<file path="src/rtl/mem_port_arbiter.sv">
// Single memory port shared by instruction fetch and load/store, one outstanding transaction.
// Data side does lane steering, byte enables, load extension and local alignment rejection.
module mem_port_arbiter (
  input  logic        clk,
  input  logic        rst_n,
  input  logic        if_req,
  input  logic [31:0] if_addr,
  output logic        if_gnt,
  output logic        if_rvalid,
  output logic [31:0] if_rdata,
  output logic        if_err,
  input  logic        d_req,
  input  logic        d_we,
  input  logic [1:0]  d_size,
  input  logic        d_unsigned,
  input  logic [31:0] d_addr,
  input  logic [31:0] d_wdata,
  output logic        d_gnt,
  output logic        d_rvalid,
  output logic [31:0] d_rdata,
  output logic        d_err,
  output logic        mem_req,
  output logic        mem_we,
  output logic [3:0]  mem_be,
  output logic [31:0] mem_addr,
  output logic [31:0] mem_wdata,
  input  logic        mem_gnt,
  input  logic        mem_rvalid,
  input  logic [31:0] mem_rdata
);

  // state | meaning
  // IDLE  | may accept a request
  // REQ   | mem_req driven, waiting for mem_gnt
  // RESP  | waiting for mem_rvalid
  // ERR   | emits a local error response
  typedef enum logic [1:0] {IDLE, REQ, RESP, ERR} state_t;

  state_t      state_q, state_d;
  logic        own_q;       // 1 = data owns the transaction
  logic        last_q;      // 1 = data was granted last
  logic        we_q;
  logic        uns_q;
  logic [1:0]  size_q;
  logic [1:0]  off_q;

  logic        sel_data;
  logic        grant;
  logic        illegal;
  logic [3:0]  be_d;
  logic [31:0] wdata_d;
  logic        rsp_ok;
  logic        rsp_err;
  logic [31:0] lane;
  logic [31:0] ext;

  always_comb begin
    sel_data = d_req && (!if_req || !last_q);
    grant    = (state_q == IDLE) && (if_req || d_req);
    if_gnt   = grant && !sel_data;
    d_gnt    = grant && sel_data;

    illegal = 1'b0;
    be_d    = 4'b1111;
    wdata_d = 32'h0;
    if (sel_data) begin
      case (d_size)
        2'd0: begin
          be_d    = 4'b0001 << d_addr[1:0];
          wdata_d = {4{d_wdata[7:0]}};
        end
        2'd1: begin
          illegal = d_addr[0];
          be_d    = 4'b0011 << d_addr[1:0];
          wdata_d = {2{d_wdata[15:0]}};
        end
        2'd2: begin
          illegal = (d_addr[1:0] != 2'b00);
          wdata_d = d_wdata;
        end
        default: illegal = 1'b1;
      endcase
    end else begin
      illegal = (if_addr[1:0] != 2'b00);
    end
  end

  always_comb begin
    state_d = state_q;
    case (state_q)
      IDLE: if (grant) state_d = illegal ? ERR : REQ;
      REQ:  if (mem_gnt) state_d = RESP;
      RESP: if (mem_rvalid) state_d = IDLE;
      ERR:  state_d = IDLE;
      default: state_d = IDLE;
    endcase
  end

  always_ff @(posedge clk or negedge rst_n) begin
    if (!rst_n) begin
      state_q   <= IDLE;
      own_q     <= 1'b0;
      last_q    <= 1'b0;
      we_q      <= 1'b0;
      uns_q     <= 1'b0;
      size_q    <= 2'd0;
      off_q     <= 2'd0;
      mem_req   <= 1'b0;
      mem_we    <= 1'b0;
      mem_be    <= 4'b0000;
      mem_addr  <= 32'h0;
      mem_wdata <= 32'h0;
    end else begin
      state_q <= state_d;
      if (grant) begin
        own_q  <= sel_data;
        last_q <= sel_data;
        we_q   <= sel_data && d_we;
        uns_q  <= d_unsigned;
        size_q <= sel_data ? d_size : 2'd2;
        off_q  <= sel_data ? d_addr[1:0] : if_addr[1:0];
        if (!illegal) begin
          mem_req   <= 1'b1;
          mem_we    <= sel_data && d_we;
          mem_be    <= be_d;
          mem_addr  <= sel_data ? {d_addr[31:2], 2'b00} : {if_addr[31:2], 2'b00};
          mem_wdata <= (sel_data && d_we) ? wdata_d : 32'h0;
        end
      end else if (state_q == REQ && mem_gnt) begin
        mem_req   <= 1'b0;
        mem_we    <= 1'b0;
        mem_be    <= 4'b0000;
        mem_addr  <= 32'h0;
        mem_wdata <= 32'h0;
      end
    end
  end

  // Load extension: bring the addressed lane down to bit 0 first.
  always_comb begin
    lane = mem_rdata >> {off_q, 3'b000};
    case (size_q)
      2'd0:    ext = uns_q ? {24'h0, lane[7:0]} : {{24{lane[7]}}, lane[7:0]};
      2'd1:    ext = uns_q ? {16'h0, lane[15:0]} : {{16{lane[15]}}, lane[15:0]};
      default: ext = mem_rdata;
    endcase
  end

  always_comb begin
    rsp_ok    = (state_q == RESP) && mem_rvalid;
    rsp_err   = (state_q == ERR);
    if_rvalid = (rsp_ok || rsp_err) && !own_q;
    if_err    = rsp_err && !own_q;
    if_rdata  = (rsp_ok && !own_q) ? mem_rdata : 32'h0;
    d_rvalid  = (rsp_ok || rsp_err) && own_q;
    d_err     = rsp_err && own_q;
    d_rdata   = (rsp_ok && own_q && !we_q) ? ext : 32'h0;
  end

endmodule

</file>
<file path="config.mk">
export PLATFORM = asap7
export DESIGN_NAME = mem_port_arbiter
export DESIGN_NICKNAME = d
export VERILOG_FILES = /design/src/rtl/mem_port_arbiter.sv
export SDC_FILE = /design/constraint.sdc
export NUM_CORES = 1
export LEC_CHECK = 0
export BUFFER_PORTS_ARGS = -buffer_cell BUFx2_ASAP7_75t_R
export CAP_MARGIN = 30
export CORE_ASPECT_RATIO = 0.7
export CORE_MARGIN = 1
export CORE_UTILIZATION = 54
export CORNER = WC
export CTS_CLUSTER_DIAMETER = 8
export CTS_CLUSTER_SIZE = 24
export DETAILED_ROUTE_END_ITERATION = 7
export PLACE_DENSITY_LB_ADDON = 0.05
export SETUP_SLACK_MARGIN = 10.0
export SLEW_MARGIN = 10
export SYNTH_ARGS = -nofsm -noshare
export SYNTH_HDL_FRONTEND = slang
export SYNTH_SLANG_ARGS = --single-unit
</file>
<file path="constraint.sdc">
# times in ps, capacitances in fF
create_clock -name clk -period 1370 [get_ports clk]
set_input_delay 137 -clock clk [delete_from_list [all_inputs] [get_ports clk]]
set_output_delay 137 -clock clk [all_outputs]
set_load 10 [all_outputs]
</file>
; After elaboration in Yosys (flattened, before gate mapping)
; Cells that the tools add are included.
[totals]
input_bits = 138
wordCells = 86
output_inout_bits = 140
regBits = 79
[classes]
n_mux = 33
n_reduce_logical = 29
n_eq_ne = 10
n_shift = 3
[ops]
columns = cell, n
row1 = 2-to-1 mux 32 bit, 12
row2 = case mux 32 bit (3 select lines), 1
row3 = case mux 32 bit (2 select lines), 1
row4 = >> shifter 32 x 5 -> 16 bit, 1
row5 = 2-to-1 mux 4 bit, 4
row6 = logical AND 1 bit, 14
row7 = 2-to-1 mux 2 bit, 6
row8 = inequality test 2 bit (second input constant), 4
row9 = case mux 2 bit (4 select lines), 1
row10 = case mux 4 bit (2 select lines), 1
row11 = == test 2 x 1 -> 1 bit (second input constant), 3
row12 = == test 2 bit (second input constant), 3
row13 = zero test 2 bit, 3
row14 = 2-to-1 mux 1 bit, 6
row15 = nonzero test 2 bit, 3
row16 = zero test 1 bit, 4
row17 = << shifter 1 x 2 -> 4 bit (first input constant), 1
row18 = << shifter 2 x 2 -> 4 bit (first input constant), 1
row19 = logical OR 1 bit, 3
row20 = case mux 1 bit (3 select lines), 1
row21 = AND reduction 3 bit, 1
row22 = AND reduction 2 bit, 1

; Logic depth before layout (Yosys ltp)
[depth]
word_depth = 7
mapped_depth = 8
ltp_nobuf = 5

; Least setup slack after synthesis
; Ideal clock, no wire load.
[synth_timing]
kind = input to output
from = input mem_rdata[15]
to = output d_rdata[21]
arrival_ps = 453.7
setup_slack_ps = 779.3
path_buffers = 2
required_ps = 1233.0
path_stages = 7
path_cell_list = AND2x2 > AO21x1 > OA211x2 > OA211x2 > BUFx3 > BUFx3 > AO21x1
[synth_between]
elab_chain_cells = 4
elab_cells_between_ends = 5
cone_classes = shift (1) / mux (4)
[synth_lines]
columns = element, line
row1 = from (decl), 29  ; input logic [31:0] mem_rdata
row2 = >> shifter 32 x 5 -> 16 bit (*), 141  ; lane = mem_rdata >> {off_q, 3'b000};
row3 = "2-to-1 mux 32 bit, on equally long branches", "144, 143"
row4 = case mux 32 bit (2 select lines) (*), 142  ; case (size_q)
row5 = 2-to-1 mux 32 bit (*), 157  ; d_rdata = (rsp_ok && own_q && !we_q) ? ext : 32'h0;
row6 = to (decl), 20  ; output logic [31:0] d_rdata,
; Mark *: on every way between the ends. The rest lies on a longest branch, timed or not.

; Worst setup path in the final report
[layout_timing]
from = register off_q[1]
to = output d_rdata[17]
[layout_between]
elab_chain_cells = 4
elab_cells_between_ends = 5
cone_classes = shift (1) / mux (4)
[layout_lines]
columns = element, line
row1 = from (decl), 45  ; logic [1:0] off_q;
row2 = from (signal assigned), 121  ; off_q <= sel_data ? d_addr[1:0] : if_addr[1:0];
row3 = >> shifter 32 x 5 -> 16 bit (*), 141
row4 = "2-to-1 mux 32 bit, on equally long branches", "144, 143"
row5 = case mux 32 bit (2 select lines) (*), 142
row6 = 2-to-1 mux 32 bit (*), 157
; Marks and branches as above.

==> metrics.txt <==
# TYPE chip_impl_metric gauge
chip_impl_info{name="status",value="completed"} 1
chip_impl_info{name="worst_min_delay_path_category",value="in -> async"} 1
chip_impl_metric{name="initialDrtViolationCount",unit=""} 264
chip_impl_info{name="critical_path.endpoint_type",value="primary output"} 1
chip_impl_metric{name="cts_post_setup_buffers_inserted",unit=""} 0
chip_impl_metric{name="area.growth.synth_to_final",unit="%"} 29.15
chip_impl_metric{name="reg2regPathDepth",unit=""} 6
chip_impl_metric{name="final-hold-violation-count",unit=""} 0
chip_impl_metric{name="internal_power",unit="W"} 0.0001713
chip_impl_metric{name="chipWidth",unit="µm"} 16.56
chip_impl_metric{name="syn_area",unit="µm²"} 80.09
chip_impl_info{name="regToRegEndpoint",value="mem_addr[2]"} 1
chip_impl_metric{name="layout.nets",unit=""} 1071
chip_impl_info{name="critical_path.cell_chain",value="BUFx2, INVx2, AO21x1, OA211x2, OA211x2, AO21x1, BUFx2"} 1
chip_impl_info{name="worst_path_max_delay_cell",value="BUFx2"} 1
chip_impl_metric{name="max_slew.worst_pin.slew",unit="ps"} 250.5
chip_impl_metric{name="period_minus_slack",unit="ps"} 765.6
chip_impl_info{name="layout.cells.most_common_list",value="BUFx2 (278), INVx1 (97), DFFASRHQNx1 (77), TIEHIx1 (77), AND2x2 (66)"} 1
chip_impl_metric{name="critical_path_required",unit="ps"} 1233
chip_impl_metric{name="clock_power_share",unit=""} 0.094
chip_impl_info{name="cts-root-buf",value="BUFx4"} 1
chip_impl_metric{name="power_per_cell_area",unit="nW/µm²"} 3471
chip_impl_metric{name="cts_resized",unit=""} 0
chip_impl_metric{name="detail_route.wirelength",unit="µm"} 2133
chip_impl_info{name="setup.worst_path.class",value="reg -> out"} 1
chip_impl_metric{name="vdd_drop_max",unit="V"} 0.001751
chip_impl_metric{name="worst_path_largest_cell_delay",unit="ps"} 94
chip_impl_info{name="crit_path_end",value="d_rdata[17]"} 1
chip_impl_info{name="start_kind",value="flop"} 1
chip_impl_metric{name="vias",unit=""} 7332
chip_impl_metric{name="dr.pass1.iters",unit=""} 5
chip_impl_metric{name="design.portCount",unit=""} 278
chip_impl_metric{name="postSynthCellCount",unit=""} 618
chip_impl_metric{name="insertedDiodeCount",unit=""} 0
chip_impl_metric{name="cts_htree_levels",unit=""} 3
chip_impl_metric{name="detail-route-antenna-nets",unit=""} 0
chip_impl_metric{name="drcViolationCount",unit=""} 0
chip_impl_metric{name="pwr-share-seq",unit=""} 0.241
chip_impl_metric{name="cts.hold.buffers_added",unit=""} 0
chip_impl_metric{name="worstPathArrival",unit="ps"} 629
chip_impl_metric{name="layout_worst_path_cycle_share",unit=""} 0.5588
chip_impl_metric{name="setup_viol_count_final",unit=""} 0
chip_impl_metric{name="reg2reg_setup_slack",unit="ps"} 665
chip_impl_metric{name="grt_start_max_net_pins",unit=""} 70
chip_impl_metric{name="timing.setup.tns",unit="ps"} 0
chip_impl_metric{name="core",unit="µm²"} 145.1
chip_impl_metric{name="switching_share_of_total_power",unit=""} 0.5195
chip_impl_metric{name="drv_slew",unit=""} 0
chip_impl_info{name="mostFrequentLayoutCell",value="BUFx2"} 1
chip_impl_metric{name="cts-root-to-sink-buffers",unit=""} 2
chip_impl_metric{name="syn_avg_cell_area",unit="µm²"} 0.1296
chip_impl_metric{name="place_hpwl",unit="µm"} 1671
chip_impl_info{name="timing.critical_path.from",value="off_q[1]"} 1
chip_impl_metric{name="clock-skew-final",unit="ps"} 5.454
chip_impl_metric{name="max_freq",unit="MHz"} 1306
chip_impl_metric{name="worst_slew_margin_relative_to_its_limit",unit=""} 0.2172
chip_impl_metric{name="leakage",unit="nW"} 1219
chip_impl_metric{name="synth_seq_cells",unit=""} 77
chip_impl_metric{name="port_buffers",unit=""} 275
chip_impl_metric{name="grt_pass1_vias",unit=""} 6826
chip_impl_metric{name="drive_gt1_frac",unit=""} 0.5037
chip_impl_metric{name="max_cap_viol_count",unit=""} 0
chip_impl_metric{name="critical_path.max_fanout",unit=""} 28
chip_impl_metric{name="avgRoutedWirePerCell",unit="µm"} 2.110
chip_impl_info{name="rsz0062_at_grt",value="no"} 1
chip_impl_metric{name="clock_sink_count",unit=""} 77
chip_impl_info{name="cell_accounting_for_the_most_synthesized_area",value="DFFASRHQNx1"} 1
chip_impl_metric{name="synth.distinct_cells",unit=""} 34
chip_impl_metric{name="grt_remaining_overflow",unit=""} 0
chip_impl_metric{name="layout.core_utilization",unit=""} 0.7128
chip_impl_metric{name="gpl.final_weighted_congestion",unit=""} 0.5967
chip_impl_info{name="worst_r2r_startpoint",value="state_q[1]"} 1
chip_impl_metric{name="synth_seq_area_share",unit=""} 0.3645
chip_impl_metric{name="share_of_the_synthesized_area_in_the_top_cell_type",unit=""} 0.3645
chip_impl_metric{name="initial_standard_cell_utilization_of_the_core",unit=""} 0.5519
chip_impl_metric{name="yosys_warnings",unit=""} 1
chip_impl_metric{name="power.combinational.fraction",unit=""} 0.665
chip_impl_info{name="cts_tree",value="done"} 1
chip_impl_metric{name="die_area",unit="µm²"} 201.8
chip_impl_metric{name="viasPerCell",unit=""} 7.252
chip_impl_metric{name="row_count",unit=""} 37
chip_impl_metric{name="clkLatencyLatePin",unit="ps"} 93
chip_impl_metric{name="net_sw_power",unit="W"} 0.0001865
chip_impl_metric{name="cts.clk_slew.worst_paths",unit="ps"} 37
chip_impl_metric{name="cts_buffers",unit=""} 9
chip_impl_metric{name="grt_total_usage",unit=""} 0.1244
chip_impl_metric{name="grt_first_pass_wirelength",unit="µm"} 3310
chip_impl_info{name="area_contributors_post_synth",value="DFFASRHQNx1 (36%), AND2x2 (7.2%), AO222x2 (6.6%), OA21x2 (6.4%), AO21x1 (6.2%)"} 1
chip_impl_metric{name="chipHeight",unit="µm"} 12.19
==> synthesized netlist by cell type, drive strengths merged <==
master	n
AO211	1
AOI221	1
BUF	54
OAI21	31
AO221	30
AO22	14
AND3	9
NOR2	2
OR3	5
OA21	50
OA31	1
AND2	67
AND4	2
INV	98
TIELO	1
AO222	30
TIEHI	1
AO21	58
OA211	20
AOI211	2
OR2	3
NAND3	1
DFFASRHQN	77
AO32	1
AOI21	7
NAND2	52
==> area by class of cell <==
cell class / instances / area (µm²)
timing repair buffer: 281 / 20.53
sequential: 77 / 29.19
inverter: 98 / 4.301
tap: 74 / 2.158
clock buffer: 11 / 1.327
fill: 822 / 41.68
tie: 79 / 3.455
multi-input combinational: 387 / 42.11
clock inverter: 4 / 0.3645
==> logic make-up (layout without fill, tap and decap cells) <==
group | after synthesis | count (layout) | share of synthesized area
AOI/OAI and AO/OA | 246 | 246 | 0.3690
buffers and inverters | 152 | 394 | 0.1087
other | 2 | 79 | 0.001092
and+or+nand+nor | 141 | 141 | 0.1567
DFF | 77 | 77 | 0.3645
==> worst max-delay path, delay by kind of cell, from the launching register on <==
family / cells / cell delay (ps)
buffers and inverters: 3 / 214
AO/OA/AOI/OAI: 4 / 227
flip-flops: 1 / 85
==> power groups by stage <==
stage                      clock, W  sequential (W)  combinational, W
after floorplan                   0       0.0000831          0.000206
after global placement            0       0.0000873          0.000236
after detailed placement          0       0.0000876          0.000238
after CTS                 0.0000341       0.0000864          0.000239
after global routing      0.0000355       0.0000878          0.000247
final                     0.0000339       0.0000865          0.000239
==> sequential cells by signal, indices dropped and copies added, names as in the netlist <==
| register | count |
|---|---|
| mem_we | 1 |
| mem_wdata | 32 |
| state_q | 2 |
| uns_q | 1 |
| off_q | 2 |
| mem_req | 1 |
| mem_addr | 30 |
| size_q | 2 |
| mem_be | 4 |
| we_q | 1 |
| last_q | 1 |
==> per-stage QoR <==
step	worst slack, ps	hold slack, ps	cells	cell area, µm²	power, W
finish	604.4	68.42	1011	103.4	0.0003590
global route	583.8	66.52	1011	103.4	0.0003700
CTS	606.9	67.94	1011	103.4	0.0003590
detailed placement	514.8	82.90	996	101.7	0.0003257
global placement	530.6	82.04	996	101.7	0.0003229
floorplan	779.3	79.07	695	83.46	0.0002890
==> how the worst min path moves through the flow <==
stage | start | end | slack (ps) | cells after the start
finish | rst_n | uns_q | 68 | 1
global route | d_unsigned | uns_q | 67 | 2
CTS | d_unsigned | uns_q | 68 | 2
detailed placement | mem_wdata[16] | mem_wdata[16] | 83 | 1
global placement | mem_wdata[23] | mem_wdata[23] | 82 | 1
floorplan | mem_we | mem_we | 79 | 1
==> per-layer routing <==
layer | global-route usage | wire length (µm) | part of all wire | up-vias
M7 | 0 | 0 | 0 | -
M6 | 0 | 0 | 0 | 0
M5 | 0.05422 | 159 | 0.075 | 0
M4 | 0.06376 | 334 | 0.16 | 161
M3 | 0.2197 | 908 | 0.43 | 684
M2 | 0.2809 | 731 | 0.34 | 3777
M1 | - | - | - | 2710
(Power assumes the default switching activity.)
